`config.mk`:
```
export PLATFORM = asap7
export DESIGN_NAME = tx_arbiter
export DESIGN_NICKNAME = d
export VERILOG_FILES = /design/src/rtl/tx_arbiter_pkg.sv /design/src/rtl/tx_serializer.sv /design/src/rtl/tx_arbiter.sv
export SDC_FILE = /design/constraint.sdc
export NUM_CORES = 1
export LEC_CHECK = 0
export ABC_AREA = 1
export BUFFER_PORTS_ARGS = -buffer_cell BUFx2_ASAP7_75t_R
export CORE_MARGIN = 2
export CORE_UTILIZATION = 49
export CORNER = BC
export DETAILED_ROUTE_END_ITERATION = 10
export GPL_TIMING_DRIVEN = 0
export PLACE_DENSITY_LB_ADDON = 0.25
export SYNTH_ARGS = -nofsm -noshare
export SYNTH_HDL_FRONTEND = slang
export SYNTH_SLANG_ARGS = --single-unit
```
`constraint.sdc`:
```
# times in ps, capacitances in fF
create_clock -name clk -period 180 [get_ports clk]
set_input_delay 18 -clock clk [delete_from_list [all_inputs] [get_ports clk]]
set_output_delay 18 -clock clk [all_outputs]
set_load 0.5 [all_outputs]
```
`src/rtl/tx_arbiter_pkg.sv`:
```
// Shared transmit definitions: command encodings, header start bit and
// per-command payload length.
package tx_arbiter_pkg;

   localparam int TX_CMD_BITS = 2;

   localparam logic [TX_CMD_BITS-1:0] TX_HEADER_READ_16  = 2'd1;
   localparam logic [TX_CMD_BITS-1:0] TX_HEADER_WRITE_16 = 2'd2;
   localparam logic [TX_CMD_BITS-1:0] TX_HEADER_WRITE_8  = 2'd3;

   localparam logic TX_START_BIT = 1'b1;

   // Byte writes carry half the payload of the 16-bit commands.
   function automatic int unsigned tx_payload_len(
      input logic [TX_CMD_BITS-1:0] cmd,
      input int unsigned            payload_cycles
   );
      return (cmd == TX_HEADER_WRITE_8) ? (payload_cycles / 2) : payload_cycles;
   endfunction

endpackage

```
`src/rtl/tx_serializer.sv`:
```
// Frame sequencer: shifts the {start, cmd} header out MSB first, then counts
// payload cycles until the command's length is reached.
module tx_serializer
   import tx_arbiter_pkg::*;
#(
   parameter int  NSHIFT         = 2,
   parameter int  PAYLOAD_CYCLES = 8,
   localparam int CW             = $clog2(PAYLOAD_CYCLES) + 1
) (
   input  logic                   clk,
   input  logic                   rst_n,
   input  logic                   start,
   input  logic [TX_CMD_BITS-1:0] cmd,
   output logic                   in_header,
   output logic                   in_payload,
   output logic                   done,
   output logic [CW-1:0]          counter,
   output logic [NSHIFT-1:0]      header_slice
);

   localparam int HEADER_CYCLES = (1 + TX_CMD_BITS + NSHIFT - 1) / NSHIFT;
   localparam int HW            = HEADER_CYCLES * NSHIFT;
   localparam int HCW           = (HEADER_CYCLES > 1) ? $clog2(HEADER_CYCLES) : 1;

   typedef enum logic [1:0] {
      IDLE    = 2'd0,
      HEADER  = 2'd1,
      PAYLOAD = 2'd2
   } state_t;

   state_t           state;
   logic [HW-1:0]    shift_reg;
   logic [HCW-1:0]   hdr_cnt;
   logic [CW-1:0]    last_idx;
   logic [HW-1:0]    header_word;
   logic [CW-1:0]    load_last;

   assign header_word = HW'({TX_START_BIT, cmd});
   assign load_last   = CW'(tx_payload_len(cmd, PAYLOAD_CYCLES) - 1);

   assign in_header    = (state == HEADER);
   assign in_payload   = (state == PAYLOAD);
   assign done         = in_payload && (counter == last_idx);
   assign header_slice = shift_reg[HW-1 -: NSHIFT];

   // A start in the done cycle reloads the header directly, so frames can
   // run back to back without passing through IDLE.
   always_ff @(posedge clk or negedge rst_n) begin
      if (!rst_n) begin
         state     <= IDLE;
         shift_reg <= '0;
         hdr_cnt   <= '0;
         counter   <= '0;
         last_idx  <= '0;
      end else begin
         case (state)
            IDLE: begin
               counter <= '0;
               if (start) begin
                  state     <= HEADER;
                  shift_reg <= header_word;
                  hdr_cnt   <= '0;
                  last_idx  <= load_last;
               end
            end
            HEADER: begin
               shift_reg <= shift_reg << NSHIFT;
               counter   <= '0;
               if (hdr_cnt == HCW'(HEADER_CYCLES - 1)) begin
                  state   <= PAYLOAD;
                  hdr_cnt <= '0;
               end else begin
                  hdr_cnt <= hdr_cnt + HCW'(1);
               end
            end
            PAYLOAD: begin
               if (done) begin
                  counter <= '0;
                  if (start) begin
                     state     <= HEADER;
                     shift_reg <= header_word;
                     hdr_cnt   <= '0;
                     last_idx  <= load_last;
                  end else begin
                     state <= IDLE;
                  end
               end else begin
                  counter <= counter + CW'(1);
               end
            end
            default: begin
               state   <= IDLE;
               counter <= '0;
            end
         endcase
      end
   end

endmodule

```
`src/rtl/tx_arbiter.sv`:
```
// Two-requester transmit arbiter: scheduler has priority and may reserve the
// channel against the prefetcher; the winner's frame goes out via tx_serializer.
module tx_arbiter
   import tx_arbiter_pkg::*;
#(
   parameter int  NSHIFT         = 2,
   parameter int  PAYLOAD_CYCLES = 8,
   localparam int CW             = $clog2(PAYLOAD_CYCLES) + 1
) (
   input  logic                   clk,
   input  logic                   rst_n,
   input  logic                   sched_cmd_valid,
   input  logic [TX_CMD_BITS-1:0] sched_cmd,
   input  logic                   sched_reserve,
   input  logic [NSHIFT-1:0]      sched_data,
   output logic                   sched_cmd_started,
   input  logic                   pf_cmd_valid,
   input  logic [TX_CMD_BITS-1:0] pf_cmd,
   input  logic [NSHIFT-1:0]      pf_data,
   output logic                   pf_cmd_started,
   output logic                   tx_active,
   output logic                   tx_owner,
   output logic                   tx_data_next,
   output logic [CW-1:0]          tx_counter,
   output logic                   tx_done,
   output logic [NSHIFT-1:0]      tx_pins
);

   logic                   in_header;
   logic                   in_payload;
   logic                   done;
   logic [NSHIFT-1:0]      header_slice;
   logic                   can_grant;
   logic                   grant_sched;
   logic                   grant_pf;
   logic                   start;
   logic [TX_CMD_BITS-1:0] grant_cmd;
   logic                   owner;

   // Gating with rst_n keeps the grant pulses quiet while reset is held.
   assign can_grant   = rst_n && (!(in_header || in_payload) || done);
   assign grant_sched = can_grant && sched_cmd_valid;
   assign grant_pf    = can_grant && pf_cmd_valid && !sched_cmd_valid && !sched_reserve;
   assign start       = grant_sched || grant_pf;
   assign grant_cmd   = grant_sched ? sched_cmd : pf_cmd;

   assign sched_cmd_started = grant_sched;
   assign pf_cmd_started    = grant_pf;

   always_ff @(posedge clk or negedge rst_n) begin
      if (!rst_n) begin
         owner <= 1'b0;
      end else if (start) begin
         owner <= grant_sched;
      end
   end

   tx_serializer #(
      .NSHIFT         (NSHIFT),
      .PAYLOAD_CYCLES (PAYLOAD_CYCLES)
   ) u_serializer (
      .clk          (clk),
      .rst_n        (rst_n),
      .start        (start),
      .cmd          (grant_cmd),
      .in_header    (in_header),
      .in_payload   (in_payload),
      .done         (done),
      .counter      (tx_counter),
      .header_slice (header_slice)
   );

   assign tx_active    = in_header || in_payload;
   assign tx_owner     = owner;
   assign tx_data_next = in_payload;
   assign tx_done      = done;

   // Payload bits pass straight through from the owner's lane.
   always_comb begin
      tx_pins = '0;
      if (in_payload) begin
         tx_pins = owner ? sched_data : pf_data;
      end else if (in_header) begin
         tx_pins = header_slice;
      end
   end

endmodule

```
==> Word level (Yosys, flattened, before mapping) <==
Index checks and enable logic that the tools add are counted.
{ "totals": {"register_bits": 16, "in_bits": 13} }
{ "op_classes": {"add_sub_neg": 3, "n_reduce_logical": 18, "n_eq_ne": 7, "mux": 22} }
{ "ops": {"columns": ["operator", "n"], "rows": [
  ["$mux 4", 7],
  ["$mux 2", 7],
  ["$pmux 4 s3", 1],
  ["$pmux 4 s2", 1],
  ["$logic_and 1x1->1", 6],
  ["$pmux 2 s3", 1],
  ["$add 4x1->4 const B", 1],
  ["$eq 2x2->1 const B", 2],
  ["$eq 4x4->1", 1],
  ["$mux 1", 4],
  ["$ne 2x1->1 const B", 2],
  ["$reduce_and 2->1", 2],
  ["$sub 4x1->4 const B", 1],
  ["$logic_not 1->1", 3],
  ["$logic_or 1x1->1", 3],
  ["$pmux 1 s3", 1],
  ["$reduce_and 3->1", 1],
  ["$reduce_bool 3->1", 1],
  ["$eq 2x1->1 const B", 1],
  ["$logic_not 2->1", 1],
  ["$ne 2x2->1 const B", 1],
  ["$reduce_bool 2->1", 1],
  ["$add 1x1->1 const B", 1]
]} }

==> Logic depth before layout (Yosys ltp) <==
Gate-level depths: netlist (run 1).
{ "logic_depth": {"word_depth": 13, "mapped_depth": 10, "ltp_nobuf": 9} }

==> Hierarchy <==
A second synthesis (run 1) with hierarchy kept.
{ "unflattened": {"hier_cells": 120, "hier_area_um2": 15.017} }
{ "modules_own_cells": {"columns": ["mod", "seq_area_each_um2", "n_inst", "cells_per_inst", "area_per_inst_um2"], "rows": [
  ["tx_serializer", 4.928, 1, 87, 11.708],
  ["tx_arbiter", 0.379, 1, 33, 3.310]
]} }

==> Worst setup path after synthesis (run 1) <==
Ideal clock, no wire load.
{ "synth_timing": {"path_type": "register -> register", "from": "register u_serializer.last_idx[1]", "to": "register u_serializer.shift_reg[1]", "setup_time_ps": 15.0, "path_stages_with_launch": 10, "t_required_ps": 165.0, "slack_ps": -17.5, "path_buffers": 0, "t_arrival_ps": 182.5, "cell_sequence": "DFFASRHQNx1 -> INVx1 -> OAI21x1 -> NAND2x1 -> OAI21x1 -> NAND2x2 -> AOI21x1 -> AOI21x1 -> NAND2x1 -> NAND2x2"} }
{ "synth_between": {"elab_chain_len": 11, "elab_cells_between_ends": 15, "cone_classes": "2 x eq/ne; 4 x mux; 9 x reduce/logical"} }
{ "synth_lines": {"columns": ["item", "line", "rtl"], "rows": [
  ["start: declaration", "tx_serializer.sv:34", "logic [CW-1:0] last_idx;"],
  ["start signal: assignment", "tx_serializer.sv:63", "last_idx <= load_last;"],
  ["start signal: assignment", "tx_serializer.sv:83", "last_idx <= load_last;"],
  ["$eq 4x4->1 *", "tx_serializer.sv:43", "assign done = in_payload && (counter == last_idx);"],
  ["$logic_and 1x1->1 *", "tx_serializer.sv:43", null],
  ["$logic_or 1x1->1", "tx_arbiter.sv:41", "assign can_grant = rst_n && (!(in_header || in_payload) || done);"],
  ["$logic_and 1x1->1", "tx_arbiter.sv:41", null],
  ["$logic_and 1x1->1 (3 in a row)", "tx_arbiter.sv:43", "assign grant_pf = can_grant && pf_cmd_valid && !sched_cmd_valid && !sched_reserve;"],
  ["$logic_or 1x1->1", "tx_arbiter.sv:44", "assign start = grant_sched || grant_pf;"],
  ["$mux 4", "tx_serializer.sv:59, tx_serializer.sv:79", null],
  ["$mux 4", "tx_serializer.sv:77", "if (done) begin"],
  ["$pmux 4 s3", "tx_serializer.sv:56", "case (state)"],
  ["end signal: assignment", "tx_serializer.sv:61", "shift_reg <= header_word;"],
  ["end signal: assignment", "tx_serializer.sv:67", "shift_reg <= shift_reg << NSHIFT;"],
  ["end signal: assignment", "tx_serializer.sv:81", "shift_reg <= header_word;"],
  ["end: declaration", "tx_serializer.sv:32", "logic [HW-1:0] shift_reg;"]
]} }
Mark *: on every way between the ends. The rest lies on a longest branch, timed or not. The select of a mux whose other input is x is not followed.
A chain may end at the register's enable or synchronous reset.

==> Worst setup path after layout (run 1) <==
{ "layout_timing": {"from": "register u_serializer.last_idx[2]", "to": "output sched_cmd_started"} }
{ "layout_between": {"elab_chain_len": 5} }
{ "layout_lines": {"columns": ["item", "line", "rtl"], "rows": [
  ["$eq 4x4->1", "tx_serializer.sv:43", null],
  ["$logic_and 1x1->1", "tx_serializer.sv:43", null],
  ["$logic_or 1x1->1", "tx_arbiter.sv:41", null],
  ["$logic_and 1x1->1", "tx_arbiter.sv:41", null],
  ["$logic_and 1x1->1", "tx_arbiter.sv:42", "assign grant_sched = can_grant && sched_cmd_valid;"],
  ["end: declaration", "tx_arbiter.sv:16", "output logic sched_cmd_started,"]
]} }
Every way passes these cells.

==> results of run 1 <==
kinds of logic (layout without fill, tap and decap cells):
| family | Yosys count | after routing | synth area share |
|---|---|---|---|
| simple gates | 41 | 41 | 0.292 |
| buf+inv | 30 | 74 | 0.131 |
| compound gates | 24 | 24 | 0.189 |
| flops | 14 | 14 | 0.373 |
| other cells | 1 | 14 | 0.00308 |
| xor+xnor | 1 | 1 | 0.0113 |
layout by cell type, fill, tap and decap left out:
cell type / netlist / layout
TIEHIx1: 1 / 14
BUFx6f: 3 / 4
NAND3x2: 1 / 1
NOR2x1: 13 / 10
AOI21x1: 5 / 5
INVx3: 0 / 1
NAND2x2: 3 / 3
INVx6: 1 / 1
NAND3x1: 1 / 1
AOI22x1: 1 / 1
AND3x1: 6 / 6
NAND2x1: 11 / 11
OAI21x1: 9 / 9
BUFx2: 0 / 25
INVx2: 2 / 3
DFFASRHQNx1: 14 / 14
INVx4: 1 / 1
NOR2x2: 2 / 5
INVx1: 22 / 20
AO22x1: 2 / 2
AO21x1: 5 / 5
XOR2x2: 1 / 1
AND2x2: 4 / 4
INVx8: 1 / 1
AO21x2: 2 / 2
BUFx3: 0 / 18
stage by stage:
step	setup TNS (ps)	util	hold slack [ps]
6_report	-101	0.724	1.56
5_1_grt	-166	0.724	2.27
4_1_cts	-80.5	0.714	1.81
3_5_place_dp	-113	0.650	23.4
3_3_place_gp	-108	0.650	23.4
2_1_floorplan	-49.1	-	1.10
cell type report:
| class | count | area (um^2) |
|---|---|---|
| Tap cell | 38 | 1.11 |
| Sequential cell | 14 | 5.31 |
| Multi-Input combinational cell | 66 | 7.17 |
| Timing Repair Buffer | 41 | 3.32 |
| Inverter | 27 | 1.47 |
| Clock buffer | 3 | 0.219 |
| Fill cell | 148 | 7.49 |
| Tie cell | 14 | 0.612 |
| Buffer | 3 | 0.437 |
worst register-to-register path: stages (launching register included):
cell	delay, ps
DFFASRHQNx1	44
BUFx6f	18
INVx6	7
OAI21x1	9
NAND2x1	8
OAI21x1	22
NAND2x2	12
AOI21x1	17
AOI21x1	17
BUFx3	18
AOI22x1	9
how the worst max path moves through the flow:
stage	startpoint	end
6_report	u_serializer.last_idx[2]	sched_cmd_started
5_1_grt	u_serializer.counter[0]	u_serializer.shift_reg[2]
4_1_cts	u_serializer.counter[0]	sched_cmd_started
3_5_place_dp	u_serializer.last_idx[1]	u_serializer.shift_reg[1]
3_3_place_gp	u_serializer.last_idx[1]	u_serializer.shift_reg[1]
2_1_floorplan	u_serializer.last_idx[1]	u_serializer.shift_reg[1]
per-layer routing:
layer | track usage | share of wire
M5 | 0.0107 | 0.030
M2 | 0.0955 | 0.39
M6 | 0 | 0
M3 | 0.0873 | 0.49
M7 | 0 | 0
M4 | 0.0147 | 0.095
power breakdown:
part / total (mW) / leakage, nW / switching (mW) / internal [mW]
Combinational: 0.463 / 9.67 / 0.249 / 0.213
Sequential: 0.191 / 1.56 / 0.0288 / 0.162
Clock: 0.0589 / 0.130 / 0.0362 / 0.0227
Total: 0.713 / 11.4 / 0.314 / 0.399
what timing repair did:
action / CTS / global route
endpoints found under the hold margin: 14 / 0
setup buffers: 14 / 2
setup endpoints to repair: 10 / 10
pin swaps: 8 / 7
cloned: 0 / 0
hold buffers: 1 / 0
gates resized for setup: 6 / 3
==> metrics.yaml, run 1 <==
worst_setup_path:
  setup.worst_path.end_class: "primary output"
  slowest_delay_ps: 53
  cp_common_cell: "OAI21x1"
  required_ps: 162
  regToRegSetupSlack_ps: -14
  slowest_stage: "DFFASRHQNx1"
  crit_chain: "AND2x2, OAI21x1, OAI21x1, NAND3x2, INVx2, BUFx3"
  r2r-start: "u_serializer.counter[0]"
  reg2regPathDepth: 10
  crit_type: "register to primary output"
  critPathLaunchType: "register"
  worst-path-stages: 6
  r2r-end: "u_serializer.shift_reg[2]"
  path_delay_family: "flip-flops"
  cp_num_buf_inv: 2
  path_max_fanout: 4
  worstPathArrival_ps: 177
power:
  peakVddDrop_mv: 17.9
  power_density_nw_per_um2: 36300
  power.total_mw: 0.713
  leakagePower_nw: 11.4
clock_tree:
  path_clk_slew_ps: 18
  clkSinkCount: 14
  cts_tree: "built"
  clk_latency_ps: 31
  cts_buffers: 3
  cts_buffer_depth: 2
  clockRootBuffer: "BUFx2"
  h-tree-depth: 1
floorplan:
  rows: 19
  initial_core_util: 0.524
  die-area_um2: 88.1
  die_x_um: 9.39
  io_pins: 25
  core_area_um2: 27.1
  die_h_um: 9.39
timing:
  finalClockSkew_ps: 1.82
  hold_violations: 0
  drv_slew: 0
  layout_setup_ws_ps: -14.8
  relSlewSlack: 0.851
  tightest_slew_ps: 47.8
  finalSetupViolCount: 9
  final.period_utilization: 1.08
  period_needed_ps: 195
  clock.fmax_mhz: 5130
  rsz0062_at_grt: "true"
global_route:
  grtUsageTotal: 0.0431
  grt_first_pass_wirelength_um: 495
  grt_max_degree: 16
  grt_overflow: 0
  first_global_vias: 1096
routing:
  vias: 1111
  drt-pass1-iter-count: 2
  wl_m2_um: 114
  drc: 0
  drtIter0Drc: 14
  viasPerCell: 5.39
  wl_m4_um: 28
  wire_per_inst_um: 1.44
  drt_wl_total_um: 296
  drtAntennaViolNets: 0
  wl_m3_um: 144
final_layout:
  fin_area_um2: 19.7
  areaGrowthSynthToFinish_pct: 38.3
  drive_gt1_frac: 0.417
  fin_cells: 206
  num_antenna_cells: 0
  nets: 183
min_path:
  hp-class: "primary input to async pin"
placed_design:
  placed_area_um2: 17.7
  dp_cells: 186
  post-place-ws_ps: -22.7
  portBuffers: 24
  hpwl_um: 229
  globalplace.congestion: 0.494
run_status:
  violations: "negative setup slack"
  status: "finished, violations left"
logic_synthesis:
  synth.distinct_cells: 23
  synth_top_area_frac: 0.373
  ys_seq_elements: 14
  synth_commonest_cells: "INVx1 (22), DFFASRHQNx1 (14), NOR2x1 (13), NAND2x1 (11), OAI21x1 (9)"
  synthCells: 111
  synth.area.top_cells: "DFFASRHQNx1 (37%), NOR2x1 (8.0%), OAI21x1 (7.4%)"
  async_flop_share: 1.00
  syn_area_um2: 14.2
  yosys.cell_count.top_type: "INVx1"
  syn_avg_cell_area_um2: 0.128
  yosys_warnings: 1
  synth_top_area_cell: "DFFASRHQNx1"
  seq_area_frac_synth: 0.373
  ys.flop_type: "DFFASRHQNx1"
run:
  drv_cap: 0
No activity file was read; power rests on OpenSTA's default activity.
==> run 2, diff against run 1 <==
--- a/config.mk
+++ b/config.mk
@@ -5,10 +5,10 @@
 export SDC_FILE = /design/constraint.sdc
 export NUM_CORES = 1
 export LEC_CHECK = 0
-export ABC_AREA = 1
+export ABC_CLOCK_PERIOD_IN_PS = 230
 export BUFFER_PORTS_ARGS = -buffer_cell BUFx2_ASAP7_75t_R
 export CORE_MARGIN = 2
-export CORE_UTILIZATION = 49
+export CORE_UTILIZATION = 56
 export CORNER = BC
 export DETAILED_ROUTE_END_ITERATION = 10
 export GPL_TIMING_DRIVEN = 0
==> constraint.sdc (replaced) <==
# times in ps, capacitances in fF
create_clock -name clk -period 230 [get_ports clk]
set_input_delay 23 -clock clk [delete_from_list [all_inputs] [get_ports clk]]
set_output_delay 23 -clock clk [all_outputs]
set_load 0.5 [all_outputs]
==> metrics.yaml, run 2 <==
final_layout:
  areaGrowthSynthToFinish_pct: 29.3  # was 38.3%
  drive_gt1_frac: 0.408  # was 0.417
  n_fill_cell: 115  # was 148
  final_cell_mix: "BUFx2 (28), INVx1 (17), DFFASRHQNx1 (14), TIEHIx1 (14), AO21x1 (9)"  # was BUFx2 (25), INVx1 (20), BUFx3 (18), DFFASRHQNx1 (14), TIEHIx1 (14)
  nets: 145  # was 183
  final_common_cell: "BUFx2"  # unchanged
  fin_util: 0.801  # was 0.724
  num_antenna_cells: 0  # unchanged
logic_synthesis:
  seq_area_frac_synth: 0.432  # was 0.373
  ys_seq_elements: 14  # unchanged
  syn_area_um2: 12.3  # was 14.2 um^2
  ys.flop_type: "DFFASRHQNx1"  # unchanged
  synth.distinct_cells: 24  # was 23
  synth.area.top_cells: "DFFASRHQNx1 (43%), OA211x2 (6.6%), AO21x1 (6.4%)"  # was DFFASRHQNx1 (37%), NOR2x1 (8.0%), OAI21x1 (7.4%)
  synth_top_area_frac: 0.432  # was 0.373
  async_flop_share: 1.00  # unchanged
  synthCells: 89  # was 111
  synth_commonest_cells: "INVx1 (17), DFFASRHQNx1 (14), AO21x1 (9), OA211x2 (7), AND2x2 (6)"  # was INVx1 (22), DFFASRHQNx1 (14), NOR2x1 (13), NAND2x1 (11), OAI21x1 (9)
  yosys.cell_count.top_type: "INVx1"  # unchanged
  synth_top_area_cell: "DFFASRHQNx1"  # unchanged
  yosys_warnings: 1  # unchanged
  syn_avg_cell_area_um2: 0.138  # was 0.128 um^2
timing:
  final.period_utilization: 0.968
  finalSetupViolCount: 0  # was 9
  relSlewSlack: 0.843  # was 0.851
  finalClockSkew_ps: 1.98  # was 1.82 ps
  rsz0062_at_grt: "false"  # was true
  tns_ps: 0  # was -101 ps
  clock.fmax_mhz: 4490
  tightest_slew_ps: 50.2  # was 47.8 ps
  period_needed_ps: 223
  drv_slew: 0  # unchanged
  hold_violations: 0  # unchanged
power:
  clkPwrFrac: 0.117  # was 0.083
  peakVddDrop_mv: 8.16  # was 17.9 mV
  cell_internal_pwr_mw: 0.240  # was 0.399 mW
  power.total_mw: 0.394  # was 0.713 mW
  power_density_nw_per_um2: 24800  # was 36,300 nW/um^2
  power_frac_comb: 0.489  # was 0.649
  p_seq_frac: 0.395  # was 0.268
  leakagePower_nw: 8.40  # was 11.4 nW
  power_switching_mw: 0.154  # was 0.314 mW
  swShare: 0.391  # was 0.441
worst_setup_path:
  path_max_fanout: 6  # was 4
  path_delay_family: "simple AND/OR/NAND/NOR gates"  # was flip-flops
  regToRegSetupSlack_ps: 27  # was -14 ps
  r2r-end: "u_serializer.hdr_cnt"  # was u_serializer.shift_reg[2]
  slowest_delay_ps: 59  # was 53 ps
  cp_num_buf_inv: 2  # unchanged
  r2r-start: "u_serializer.counter[0]"  # unchanged
  critPathLaunchType: "register"  # unchanged
  crit_type: "register to primary output"  # unchanged
  setup.worst_path.end_class: "primary output"  # unchanged
  reg2regPathDepth: 7  # was 10
  cp-endpoint: "pf_cmd_started"  # was sched_cmd_started
  worst-path-stages: 5  # was 6
  worstPathArrival_ps: 200  # was 177 ps
  cp-startpoint: "u_serializer.state[0]"  # was u_serializer.last_idx[2]
  slowest_stage: "DFFASRHQNx1"  # unchanged
  required_ps: 207  # was 162 ps
  crit_chain: "INVx1, NAND2x1, AND5x1, OA21x2, BUFx2"  # was AND2x2, OAI21x1, OAI21x1, NAND3x2, INVx2, BUFx3
floorplan:
  core_area_um2: 19.8  # was 27.1 um^2
  initial_core_util: 0.620  # was 0.524
  die_h_um: 8.68  # was 9.39 um
  rows: 16  # was 19
  io_pins: 25  # unchanged
  die_x_um: 8.68  # was 9.39 um
  die-area_um2: 75.4  # was 88.1 um^2
clock_tree:
  path_clk_slew_ps: 18  # about the same
  clk_latency_ps: 31  # about the same
  clockRootBuffer: "BUFx2"  # unchanged
  clkSinkCount: 14  # unchanged
  cts_tree: "built"  # unchanged
  cts_buffer_depth: 2  # unchanged
  cts_buffers: 3  # unchanged
  h-tree-depth: 1  # unchanged
global_route:
  grt_max_degree: 18  # was 16
  grtUsageTotal: 0.0405  # was 0.0431
  grt_overflow: 0  # unchanged
  first_global_vias: 852  # was 1,096
  grt_first_pass_wirelength_um: 396  # was 495 um
run:
  drv_cap: 0  # unchanged
routing:
  viasPerCell: 5.62  # was 5.39
  drtIter0Drc: 24  # was 14
  drt_wl_total_um: 239  # was 296 um
  drtAntennaViolNets: 0  # unchanged
  drt-pass1-iter-count: 2  # unchanged
  wire_per_inst_um: 1.48  # was 1.44 um
  vias: 911  # was 1,111
  drc: 0  # unchanged
placed_design:
  hpwl_um: 199  # was 229 um
  portBuffers: 24  # unchanged
  globalplace.congestion: 0.491  # was 0.494
min_path:
  hp-class: "primary input to async pin"  # unchanged
run_status:
  status: "completed"  # was finished, violations left
## run 2: worst min-delay path by stage
stage | cells after the start | slack (ps) | to
3_3_place_gp | 1 | 29 | u_serializer.shift_reg[2]
2_1_floorplan | 0 | 6 | tx_owner
6_report | 2 | 7 | u_serializer.counter[3]
3_5_place_dp | 1 | 29 | u_serializer.shift_reg[2]
4_1_cts | 3 | 7 | u_serializer.shift_reg[1]
5_1_grt | 3 | 6 | u_serializer.shift_reg[1]
## run 2: worst reg2reg max path: cells and delay by family, from the launching register on
family | cells | stage delay [ps]
AO/OA/AOI/OAI | 3 | 54
AND/OR/NAND/NOR | 2 | 44
flip-flops | 1 | 59
buffers and inverters | 2 | 33
## run 2: layer usage
layer | vias to the layer above | track usage | wire length [um]
M1 | 361 | - | -
M2 | 481 | 0.0909 | 95
M5 | 0 | 0.0194 | 13
M6 | 0 | 0 | 0
M7 | - | 0 | 0
M3 | 53 | 0.0715 | 103
M4 | 16 | 0.0176 | 27
## run 2: cell families (layout without fill, tap and decap cells)
kind of cell	after synthesis	count (layout)	share of synthesized area
other	1	14	0.00356
AND/OR/NAND/NOR	25	25	0.206
buffers and inverters	19	47	0.0842
flip-flops	14	14	0.432
XOR/XNOR	3	3	0.0403
AO/OA/AOI/OAI	27	27	0.234
## run 2: cell type report
| cell class | count | area, um^2 | share of cell area |
|---|---|---|---|
| tap | 32 | 0.933 | 0.0587 |
| buffer | 2 | 0.292 | 0.0183 |
| clock buffer | 3 | 0.219 | 0.0138 |
| timing repair buffer | 25 | 1.82 | 0.115 |
| inverter | 17 | 0.744 | 0.0468 |
| sequential | 14 | 5.31 | 0.334 |
| multi-input combinational | 55 | 5.96 | 0.375 |
| tie | 14 | 0.612 | 0.0385 |
## run 2: repair_timing
action | 4_1_cts | 5_1_grt
endpoints found under the setup margin | 0 | 1
gates resized for setup | 0 | 1
hold endpoints to repair | 14 | 0
setup buffers | 0 | 0
hold buffers | 1 | 0
## run 2: power by group through the flow
stage / logic, mW / registers, mW / clock network (mW)
3_5_place_dp: 0.191 / 0.157 / 0
5_1_grt: 0.202 / 0.158 / 0.0502
2_1_floorplan: 0.149 / 0.154 / 0
3_3_place_gp: 0.189 / 0.156 / 0
4_1_cts: 0.192 / 0.155 / 0.0465
6_report: 0.192 / 0.156 / 0.0459
## run 2: stage by stage
step           cell area [um^2]  setup slack (ps)  hold WS (ps)  std cells
2_1_floorplan              12.9              38.1          6.10        102
3_3_place_gp               15.5              32.3          29.1        158
3_5_place_dp               15.5              31.8          29.3        158
4_1_cts                    15.8              1.07          7.14        162
5_1_grt                    15.9             0.723          5.64        162
6_report                   15.9              7.39          7.27        162
